File: config.mk
export PLATFORM = asap7
export DESIGN_NAME = fpr_cdb_arbiter
export DESIGN_NICKNAME = d
export VERILOG_FILES = /design/src/rtl/fpr_cdb_arbiter.sv
export SDC_FILE = /design/constraint.sdc
export NUM_CORES = 1
export LEC_CHECK = 0
export BUFFER_PORTS_ARGS = -buffer_cell BUFx2_ASAP7_75t_R
export CAP_MARGIN = 20
export CORE_UTILIZATION = 40
export CORNER = BC
export CTS_BUF_LIST = BUFx4_ASAP7_75t_R BUFx8_ASAP7_75t_R
export DETAILED_ROUTE_END_ITERATION = 8
export GPL_TIMING_DRIVEN = 1
export PLACE_DENSITY = 0.8
export SYNTH_ARGS = -nofsm -noshare
export SYNTH_HDL_FRONTEND = slang
export SYNTH_SLANG_ARGS = --single-unit
File: constraint.sdc
# times in ps, capacitances in fF
create_clock -name clk -period 260 [get_ports clk]
set_input_delay 13 -clock clk [delete_from_list [all_inputs] [get_ports clk]]
set_output_delay 13 -clock clk [all_outputs]
set_load 0.5 [all_outputs]
File: src/rtl/fpr_cdb_arbiter.sv
// Round-robin responder for the FPR common data bus: grants one FP unit result per
// cycle and registers the winner's tag/data onto the CDB one cycle later.
module fpr_cdb_arbiter #(
    parameter int N_REQ     = 4,
    parameter int ROB_WIDTH = 6
) (
    input  logic                       clk,
    input  logic                       reset,
    input  logic [N_REQ-1:0]           req_valid,
    input  logic [N_REQ*ROB_WIDTH-1:0] req_tag,
    input  logic [N_REQ*32-1:0]        req_data,
    output logic [N_REQ-1:0]           req_ready,
    output logic                       cdb_valid,
    output logic [ROB_WIDTH-1:0]       cdb_tag,
    output logic [31:0]                cdb_data
);

    localparam int unsigned   NR   = N_REQ;
    localparam int            PW   = (N_REQ > 1) ? $clog2(N_REQ) : 1;
    localparam logic [PW-1:0] LAST = PW'(N_REQ - 1);

    logic [PW-1:0]        ptr;
    logic [PW-1:0]        ptr_next;
    logic [PW-1:0]        grant_idx;
    logic [PW-1:0]        cand;
    logic                 grant;
    int unsigned          pos;
    logic [ROB_WIDTH-1:0] tag_arr  [N_REQ];
    logic [31:0]          data_arr [N_REQ];

    for (genvar g = 0; g < N_REQ; g++) begin : g_unpack
        assign tag_arr[g]  = req_tag[g*ROB_WIDTH +: ROB_WIDTH];
        assign data_arr[g] = req_data[g*32 +: 32];
    end

    // Scan ptr, ptr+1, ... with an explicit wrap so non-power-of-two N_REQ works.
    always_comb begin
        grant     = 1'b0;
        grant_idx = '0;
        cand      = '0;
        pos       = 0;
        for (int unsigned k = 0; k < NR; k++) begin
            pos = 32'(ptr) + k;
            if (pos >= NR) begin
                pos = pos - NR;
            end
            cand = PW'(pos);
            if (!grant && req_valid[cand]) begin
                grant     = 1'b1;
                grant_idx = cand;
            end
        end
        if (reset) begin
            grant = 1'b0;
        end
    end

    always_comb begin
        req_ready = '0;
        if (grant) begin
            req_ready[grant_idx] = 1'b1;
        end
    end

    always_comb begin
        ptr_next = (grant_idx == LAST) ? '0 : grant_idx + 1'b1;
    end

    always_ff @(posedge clk) begin
        if (reset) begin
            ptr       <= '0;
            cdb_valid <= 1'b0;
            cdb_tag   <= '0;
            cdb_data  <= '0;
        end else begin
            cdb_valid <= grant;
            if (grant) begin
                ptr      <= ptr_next;
                cdb_tag  <= tag_arr[grant_idx];
                cdb_data <= data_arr[grant_idx];
            end
        end
    end

    always_ff @(posedge clk) begin
        if (!reset) begin
            assert ($onehot0(req_ready));
            assert ((req_ready & ~req_valid) == '0);
        end
    end

endmodule

==> results of run 1 <==
-- power breakdown --
group	switching (W)	internal (W)	leakage (nW)
registers	0.0000178	0.000317	6.53
logic	0.000253	0.000303	29.3
clock network	0.0000820	0.0000819	0.718
-- through the flow --
stage,cell area [um^2],util
finish,61.8,0.546
global route,61.8,0.546
CTS,61.5,0.543
detailed placement,60.4,0.534
global placement,60.4,0.534
floorplan,46.5,-
-- worst min-delay path, stage by stage --
cell and delay, ps:
BUFx2 10, AO221x1 17, AO32x1 17
-- flip-flops by register name (all words and copies together) (netlist names) --
| signal | count |
|---|---|
| ptr | 2 |
| cdb_tag | 6 |
| cdb_valid | 1 |
| cdb_data | 32 |
-- Yosys cell counts, drive strengths merged --
library cell  number  share of area
OA21               3         0.0066
OR2                2         0.0056
AND3               4         0.0075
AO221             39           0.12
XNOR2              1         0.0034
AND2              39          0.073
OAI21              2         0.0050
AOI221             2         0.0088
OR3               39          0.073
DFFHQN            41           0.26
INV               45          0.043
BUF               52          0.087
NAND2              2         0.0038
AO32              38          0.095
OA211             77           0.19
AO22               3         0.0085
NOR2               1         0.0019
AO21               2         0.0038
-- cell usage in the layout, fill, tap and decap left out, types with 2 or more instances in the layout --
master	count
BUFx8	2
BUFx2	205
AO21x1	2
AND2x2	39
AO32x1	38
INVx2	4
INVx1	42
OR3x1	39
OAI21x1	2
AO221x1	39
OA21x2	4
NAND2x1	2
DFFHQNx1	41
AOI221x1	2
BUFx4	5
BUFx3	11
OA211x2	77
AO22x1	3
AND3x1	4
-- what timing repair did --
action                                  in CTS  in global routing
setup buffers                                0                  0
gates resized for setup                      0                  0
hold endpoints to repair                     2                  3
endpoints found under the setup margin       0                  2
hold buffers                                 2                  3
-- per-layer routing --
layer  share of wire  global-route usage
M3              0.46               0.203
M5             0.067              0.0456
M2              0.32               0.214
M6                 0                   0
M7                 0                   0
M4              0.15              0.0466
-- cell families after synthesis --
logic type	after synthesis	share of synthesized area
AND/OR/NAND/NOR	87	0.166
buffers and inverters	97	0.130
XOR/XNOR	1	0.00345
flip-flops	41	0.257
AO/OA/AOI/OAI	166	0.443
-- final cells by class --
| type | count | area (um^2) | share of cell area |
|---|---|---|---|
| clock buffer | 7 | 0.860 | 0.0139 |
| clock inverter | 1 | 0.0583 | 0.000944 |
| inverter | 45 | 2.01 | 0.0326 |
| multi-input combinational | 255 | 28.6 | 0.462 |
| sequential | 41 | 12.0 | 0.193 |
| tap | 78 | 2.27 | 0.0368 |
| timing repair buffer | 217 | 16.1 | 0.260 |
-- worst paths after layout --
check                                  start            to  slack [ps]  cells after the start
worst max-delay path                  ptr[1]  req_ready[2]          15                      5
worst min-delay path            req_data[73]   cdb_data[9]           1                      3
worst max register to register        ptr[0]  cdb_data[25]          49                      5
worst min register to register   cdb_data[5]   cdb_data[5]          43                      2
==> flow_metrics.env, run 1 <==
export IMPL_clkLatencyLatePin_ps=43
export IMPL_path_buf_inv=1
export IMPL_grt_pass1_vias=4843
export IMPL_cts_buffer_depth=2
export IMPL_rsz0062_at_grt="no"
export IMPL_fin_setup_tns_ps=0
export IMPL_tightest_slew_ps=114
export IMPL_viasPerCell=7.68
export IMPL_crit_required_ps=247
export IMPL_synth_seq_area_share=0.257
export IMPL_syn_mean_instance_area_um2=0.119
export IMPL_hold_violations=0
export IMPL_num_vias=4949
export IMPL_irDropWorstVdd_mv=6.21
export IMPL_status="complete, no violations"
export IMPL_antenna_left=0
export IMPL_clk_root_buffer_cell="BUFx4"
export IMPL_clk_pin_slew_ps=20
export IMPL_synth_cells=392
export IMPL_arrival_ps=232
export IMPL_cts_made_buffers=5
export IMPL_timing_fmax_ghz=4.08
export IMPL_dr_wl_m4_um=220
export IMPL_worst_path_max_delay_cell="DFFHQNx1"
export IMPL_grt_pass1_wl_um=2210
export IMPL_setup_viol=0
export IMPL_grt_usage=0.104
export IMPL_syn_to_final_growth_pct=32.9
export IMPL_synth_seq_cells=41
export IMPL_critPathKind="flop to primary output"
export IMPL_firstDrtPassIters=4
export IMPL_cp_max_fo=41
export IMPL_yosysWarnings=1
export IMPL_startpoint_type="flop"
export IMPL_path_cells="OAI21x1 > AO221x1 > OA21x2 > AND3x1 > BUFx2"
export IMPL_clock_sinks=41
export IMPL_start_util=0.411
export IMPL_n_antenna_cell=0
export IMPL_finalWirelength_um=1470
export IMPL_drtIter0Drc=108
export IMPL_hpwlAfterDp_um=1030
export IMPL_drive_gt1_frac=0.620
export IMPL_die_w_um=12.8
export IMPL_fp_dieArea_um2=163
export IMPL_ys_types=22
export IMPL_pin_count=201
export IMPL_portBuffers=200
export IMPL_powerDensity_mw_per_mm2=17100
export IMPL_min_period_ps=245
export IMPL_endpoint_kind="primary output"
export IMPL_min_period_over_period=0.943
export IMPL_gp_congestion=0.550
export IMPL_syn_area_um2=46.5
export IMPL_wl_per_cell_um=2.28
export IMPL_cpPeakStageDelay_ps=56
export IMPL_fp_row_count=39
export IMPL_wl_m2_um=472
export IMPL_hold_path_class="input port to flop"
export IMPL_cts_max_level=2
export IMPL_clock_skew_ps=2.98
export IMPL_crit_family="compound AO/OA/AOI/OAI gates"
export IMPL_overflow=0
export IMPL_drv_slew=0
export IMPL_cap_violations=0
export IMPL_p_total_w=0.00105
export IMPL_nNetsFinal=723
export IMPL_grt_max_degree=61
export IMPL_dp_cells=630
export IMPL_synthesis_nets=550
export IMPL_place_ws_ps=52.0
export IMPL_num_fill_cells=601
export IMPL_setup_ws_ps=14.8
export IMPL_core_area_um2=113
export IMPL_drc=0
export IMPL_layoutNonFillerInstCount=644
export IMPL_die_y_um=12.8
export IMPL_leakage_nw=36.6
export IMPL_wl_m3_um=676
export IMPL_hold_ws_ps=1.32
export IMPL_relSlewSlack=0.643
export IMPL_cts_tree="built"
No activity file was read; power rests on OpenSTA's default activity.
==> run 2: changes to the inputs <==
- CTS_BUF_LIST: BUFx4_ASAP7_75t_R BUFx8_ASAP7_75t_R -> not set
==> run 2 against run 1 <==
Compared with the run above: flip-flop and latch count unchanged; worst setup slack got worse by 0.35 ps; total power increased by 0.92%; final area about the same; utilization increased by 0.052 points; critical path type unchanged; critical endpoint unchanged; largest power group unchanged.
==> flow_metrics.env, run 2 (synthesis gave the netlist of run 1 again) <==
export IMPL_die_y_um=12.8
export IMPL_powerDensity_mw_per_mm2=17200
export IMPL_path_cells="OAI21x1 > AO221x1 > OA21x2 > AND3x1 > BUFx2"
export IMPL_drive_gt1_frac=0.620
export IMPL_num_vias=4955
export IMPL_worst_r2r_path_depth=5
export IMPL_viasPerCell=7.69
export IMPL_rsz0062_at_grt="no"
export IMPL_grt_max_degree=61
export IMPL_cts_made_buffers=5
export IMPL_overflow=0
export IMPL_clock_sinks=41
export IMPL_wl_m3_um=679
export IMPL_grt_pass1_wl_um=2210
export IMPL_postCtsSetupBuffers=0
export IMPL_worst_path_max_delay_cell="DFFHQNx1"
export IMPL_setup_viol=0
export IMPL_clock_skew_ps=2.95
export IMPL_hpwlAfterDp_um=1030
export IMPL_gp_congestion=0.550
export IMPL_final_common_cell="BUFx2"
export IMPL_drtIter0Drc=109
export IMPL_cap_violations=0
export IMPL_clkLatencyLatePin_ps=43
export IMPL_dr_wl_m4_um=210
export IMPL_fp_dieArea_um2=163
export IMPL_crit_required_ps=247
export IMPL_fin_area_um2=61.8
export IMPL_drv_slew=0
export IMPL_fin_setup_tns_ps=0
export IMPL_num_fill_cells=600
export IMPL_grt_usage=0.104
export IMPL_clk_root_buffer_cell="BUFx4"
export IMPL_largest_reg_flops=32
export IMPL_irDropWorstVdd_mv=6.07
export IMPL_place_area_um2=60.4
export IMPL_regMostFlops="cdb_data"
export IMPL_critPathKind="flop to primary output"
export IMPL_cts_tree="built"
export IMPL_timing_fmax_ghz=4.07
export IMPL_die_w_um=12.8
export IMPL_leakage_nw=36.7
export IMPL_cts_max_level=2
export IMPL_n_antenna_cell=0
export IMPL_grt_pass1_vias=4844
export IMPL_clk_pin_slew_ps=20
export IMPL_wl_per_cell_um=2.29
export IMPL_wl_m2_um=487
export IMPL_hold_path_class="input port to flop"
export IMPL_fp_row_count=39
export IMPL_cpPeakStageDelay_ps=56
export IMPL_relSlewSlack=0.628
export IMPL_min_period_over_period=0.944
export IMPL_finalWirelength_um=1470
export IMPL_arrival_ps=233
export IMPL_antenna_left=0
export IMPL_startpoint_type="flop"
export IMPL_layoutNonFillerInstCount=644
export IMPL_tightest_slew_ps=119
export IMPL_start_util=0.411
export IMPL_cts_buffer_depth=2
export IMPL_reg_largest_list="cdb_data: 32 flops, cdb_tag: 6 flops, ptr: 2 flops"
export IMPL_status="complete, no violations"
export IMPL_drc=0
export IMPL_nNetsFinal=723
export IMPL_utilization=0.547
export IMPL_cp_max_fo=41
export IMPL_syn_to_final_growth_pct=33.0
export IMPL_hold_violations=0
export IMPL_portBuffers=200
export IMPL_mostFrequentLayoutCells="BUFx2, OA211x2, INVx1"
export IMPL_min_period_ps=246
export IMPL_pin_count=201
export IMPL_firstDrtPassIters=4
export IMPL_dp_cells=630
export IMPL_worstHoldPathCells=3
export IMPL_core_area_um2=113
export IMPL_endpoint_kind="primary output"
==> run 2: area by class of cell <==
cell class / count / area (um^2) / share of cell area
Sequential cell: 41 / 12.0 / 0.193
Inverter: 45 / 2.01 / 0.0325
Timing Repair Buffer: 217 / 16.1 / 0.260
Multi-Input combinational cell: 255 / 28.6 / 0.462
Tap cell: 78 / 2.27 / 0.0368
Clock buffer: 8 / 0.977 / 0.0158
==> run 2: metal layers <==
layer,GRT usage,share of wire
M7,0,0
M6,0,0
M5,0.0456,0.065
M4,0.0466,0.14
M3,0.203,0.46
M2,0.214,0.33
==> run 2: final timing paths <==
kind / start / endpoint / slack [ps]
min: req_data[73] / cdb_data[9] / 1
max reg2reg: ptr[0] / cdb_data[20] / 49
max: ptr[1] / req_ready[2] / 14
min reg2reg: cdb_data[5] / cdb_data[5] / 43
==> run 2: repair_timing <==
| item | 4_1_cts | 5_1_grt |
|---|---|---|
| resized for setup | 0 | 0 |
| endpoints found under the setup margin | 0 | 2 |
| hold endpoints to repair | 2 | 3 |
| hold buffers | 2 | 3 |
==> run 2: stage by stage <==
step	worst slack (ps)	hold slack, ps	total power, W
after floorplan	64.8	36.5	0.000775
after CTS	4.24	0.217	0.00106
after global routing	7.55	0.127	0.00110
after global placement	55.3	43.1	0.000888
final	14.5	1.21	0.00106
after detailed placement	52.0	43.3	0.000895
==> run 2: where the power goes <==
part           total [W]  switching, W  internal [W]
Sequential      0.000334     0.0000178      0.000317
Clock           0.000173     0.0000828     0.0000905
Combinational   0.000556      0.000254      0.000303
Total            0.00106      0.000354      0.000710
==> run 2: worst max-delay path, delay by kind of cell (launching register included) <==
family / cells / cell delay (ps)
flops: 1 / 56
compound gates: 3 / 89
buf+inv: 1 / 13
simple gates: 1 / 26
==> run 3: changes to the inputs <==
- CTS_BUF_LIST: not set -> BUFx8_ASAP7_75t_R BUFx16f_ASAP7_75t_R
- SLEW_MARGIN: not set -> 25
==> run 3 against run 2 <==
Compared with the run above: critical path depth unchanged; total power increased by 3.2%; routed wire length fell by 0.88%; first-iteration DRC count is 0.92% higher; final area shrank 0.26%; critical path type unchanged; critical endpoint unchanged; highest routed layer unchanged.
==> flow_metrics.env, run 3 (synthesis gave the netlist of run 1 again) <==
export IMPL_min_period_ps=255
export IMPL_cts_made_buffers=5
export IMPL_min_from="req_data[69]"
export IMPL_core_area_um2=113
export IMPL_antenna_left=0
export IMPL_cts_max_level=2
export IMPL_hold_violations=0
export IMPL_portBuffers=200
export IMPL_worstHoldPathCells=3
export IMPL_cts_hold_buf=0
export IMPL_crit_required_ps=247
export IMPL_reg_largest_list="cdb_data: 32 flops, cdb_tag: 6 flops, ptr: 2 flops"
export IMPL_critPathKind="flop to primary output"
export IMPL_leakage_nw=36.7
export IMPL_min_period_over_period=0.980
export IMPL_fin_setup_tns_ps=0
export IMPL_utilization=0.545
export IMPL_grt_usage=0.104
export IMPL_drv_slew=0
export IMPL_wl_per_cell_um=2.29
export IMPL_firstDrtPassIters=5
export IMPL_arrival_ps=242
export IMPL_n_antenna_cell=0
export IMPL_mostFrequentLayoutCells="BUFx2, OA211x2, INVx1"
export IMPL_hpwlAfterDp_um=1030
export IMPL_fp_row_count=39
export IMPL_endpoint_kind="primary output"
export IMPL_clk_root_buffer_cell="BUFx8"
export IMPL_finalWirelength_um=1460
export IMPL_grt_pass1_wl_um=2210
export IMPL_cap_violations=0
export IMPL_min_to="cdb_data[5]"
export IMPL_clk_pin_slew_ps=13
export IMPL_irDropWorstVdd_mv=6.49
export IMPL_drive_gt1_frac=0.616
export IMPL_nNetsFinal=717
export IMPL_status="complete, no violations"
export IMPL_die_w_um=12.8
export IMPL_ctsResizeCount=0
export IMPL_startpoint_type="flop"
export IMPL_worst_r2r_path_depth=4
export IMPL_multi_input_area_um2=28.5
export IMPL_pin_count=201
export IMPL_gp_congestion=0.550
export IMPL_num_fill_cells=603
export IMPL_path_cells="AO21x1 > NAND2x1 > OA21x2 > AND3x1 > BUFx2"
export IMPL_syn_to_final_growth_pct=32.7
export IMPL_drc=0
export IMPL_final_common_cell="BUFx2"
export IMPL_overflow=0
export IMPL_timing_fmax_ghz=3.92
export IMPL_die_y_um=12.8
export IMPL_viasPerCell=7.72
export IMPL_grt_pass1_vias=4848
export IMPL_cp_max_fo=40
export IMPL_rsz0062_at_grt="no"
export IMPL_cts_buffer_depth=2
export IMPL_reg2reg_setup_slack_ps=46
export IMPL_postCtsSetupBuffers=0
export IMPL_clock_skew_ps=2.20
export IMPL_clock_sinks=41
export IMPL_clkLatencyLatePin_ps=37
export IMPL_cpPeakStageDelay_ps=57
export IMPL_tightest_slew_ps=125
export IMPL_regMostFlops="cdb_data"
export IMPL_grt_max_degree=61
export IMPL_setup_viol=0
export IMPL_worst_path_max_delay_cell="OA21x2"
export IMPL_hold_path_class="input port to flop"
export IMPL_r2r_end="cdb_tag[4]"
export IMPL_relSlewSlack=0.609
export IMPL_num_vias=4925
export IMPL_powerDensity_mw_per_mm2=17800
export IMPL_rr_startpoint="ptr[1]"
export IMPL_start_util=0.411
export IMPL_cts_tree="built"
export IMPL_fp_dieArea_um2=163
export IMPL_largest_reg_flops=32
export IMPL_drtIter0Drc=110
export IMPL_seqCellArea_um2=12.0
## run 3: cell count changes in the layout (fill, tap and decap cells not counted)
cell    delta
BUFx4f     -2
BUFx2      -5
OA21x2     -1
INVx2      +1
BUFx12     -1
BUFx8      +7
BUFx4      -5
## run 3: final cells by class
class / instances / area share
multi-input combinational: 254 / 0.462
timing repair buffer: 212 / 0.254
sequential: 41 / 0.194
tap: 78 / 0.0369
inverter: 45 / 0.0326
clock buffer: 7 / 0.0199
clock inverter: 1 / 0.000945
## run 3: worst max-delay path, delay by kind of cell, from the launching register on
family	cells	cell delay, ps
AOI/OAI and AO/OA	2	81
DFF	1	52
and+or+nand+nor	2	43
buffers and inverters	1	14
## run 3: stage by stage
stage	area, um^2	instances	power (W)	setup slack [ps]	hold WS (ps)
2_1_floorplan	46.5	392	0.000775	64.8	36.5
3_3_place_gp	60.4	630	0.000888	55.3	43.1
3_5_place_dp	60.4	630	0.000895	52.0	43.3
4_1_cts	61.7	638	0.00110	12.5	7.42
5_1_grt	61.7	638	0.00113	1.37	7.67
6_report	61.7	638	0.00110	5.22	8.03
## run 3: how the worst max path moves through the flow
stage	to	depth (start not counted)	from
2_1_floorplan	cdb_data[0]	7	ptr[1]
3_3_place_gp	cdb_data[0]	4	ptr[0]
3_5_place_dp	cdb_data[10]	4	ptr[1]
4_1_cts	req_ready[3]	5	ptr[0]
5_1_grt	req_ready[3]	5	ptr[0]
6_report	req_ready[2]	5	ptr[0]
## run 3: metal layers
| metal | global-route usage | vias up | wire (um) |
|---|---|---|---|
| M6 | 0 | 0 | 0 |
| M4 | 0.0469 | 116 | 215 |
| M3 | 0.204 | 461 | 667 |
| M1 | - | 1859 | - |
| M5 | 0.0436 | 0 | 97 |
| M7 | 0 | - | 0 |
| M2 | 0.214 | 2489 | 480 |
## run 3: power by group
part / switching [W] / internal [W] / leakage [nW] / total (W)
Sequential: 0.0000178 / 0.000318 / 6.53 / 0.000336
Combinational: 0.000252 / 0.000302 / 29.1 / 0.000554
Clock: 0.0000855 / 0.000123 / 1.10 / 0.000208
Total: 0.000355 / 0.000743 / 36.7 / 0.00110
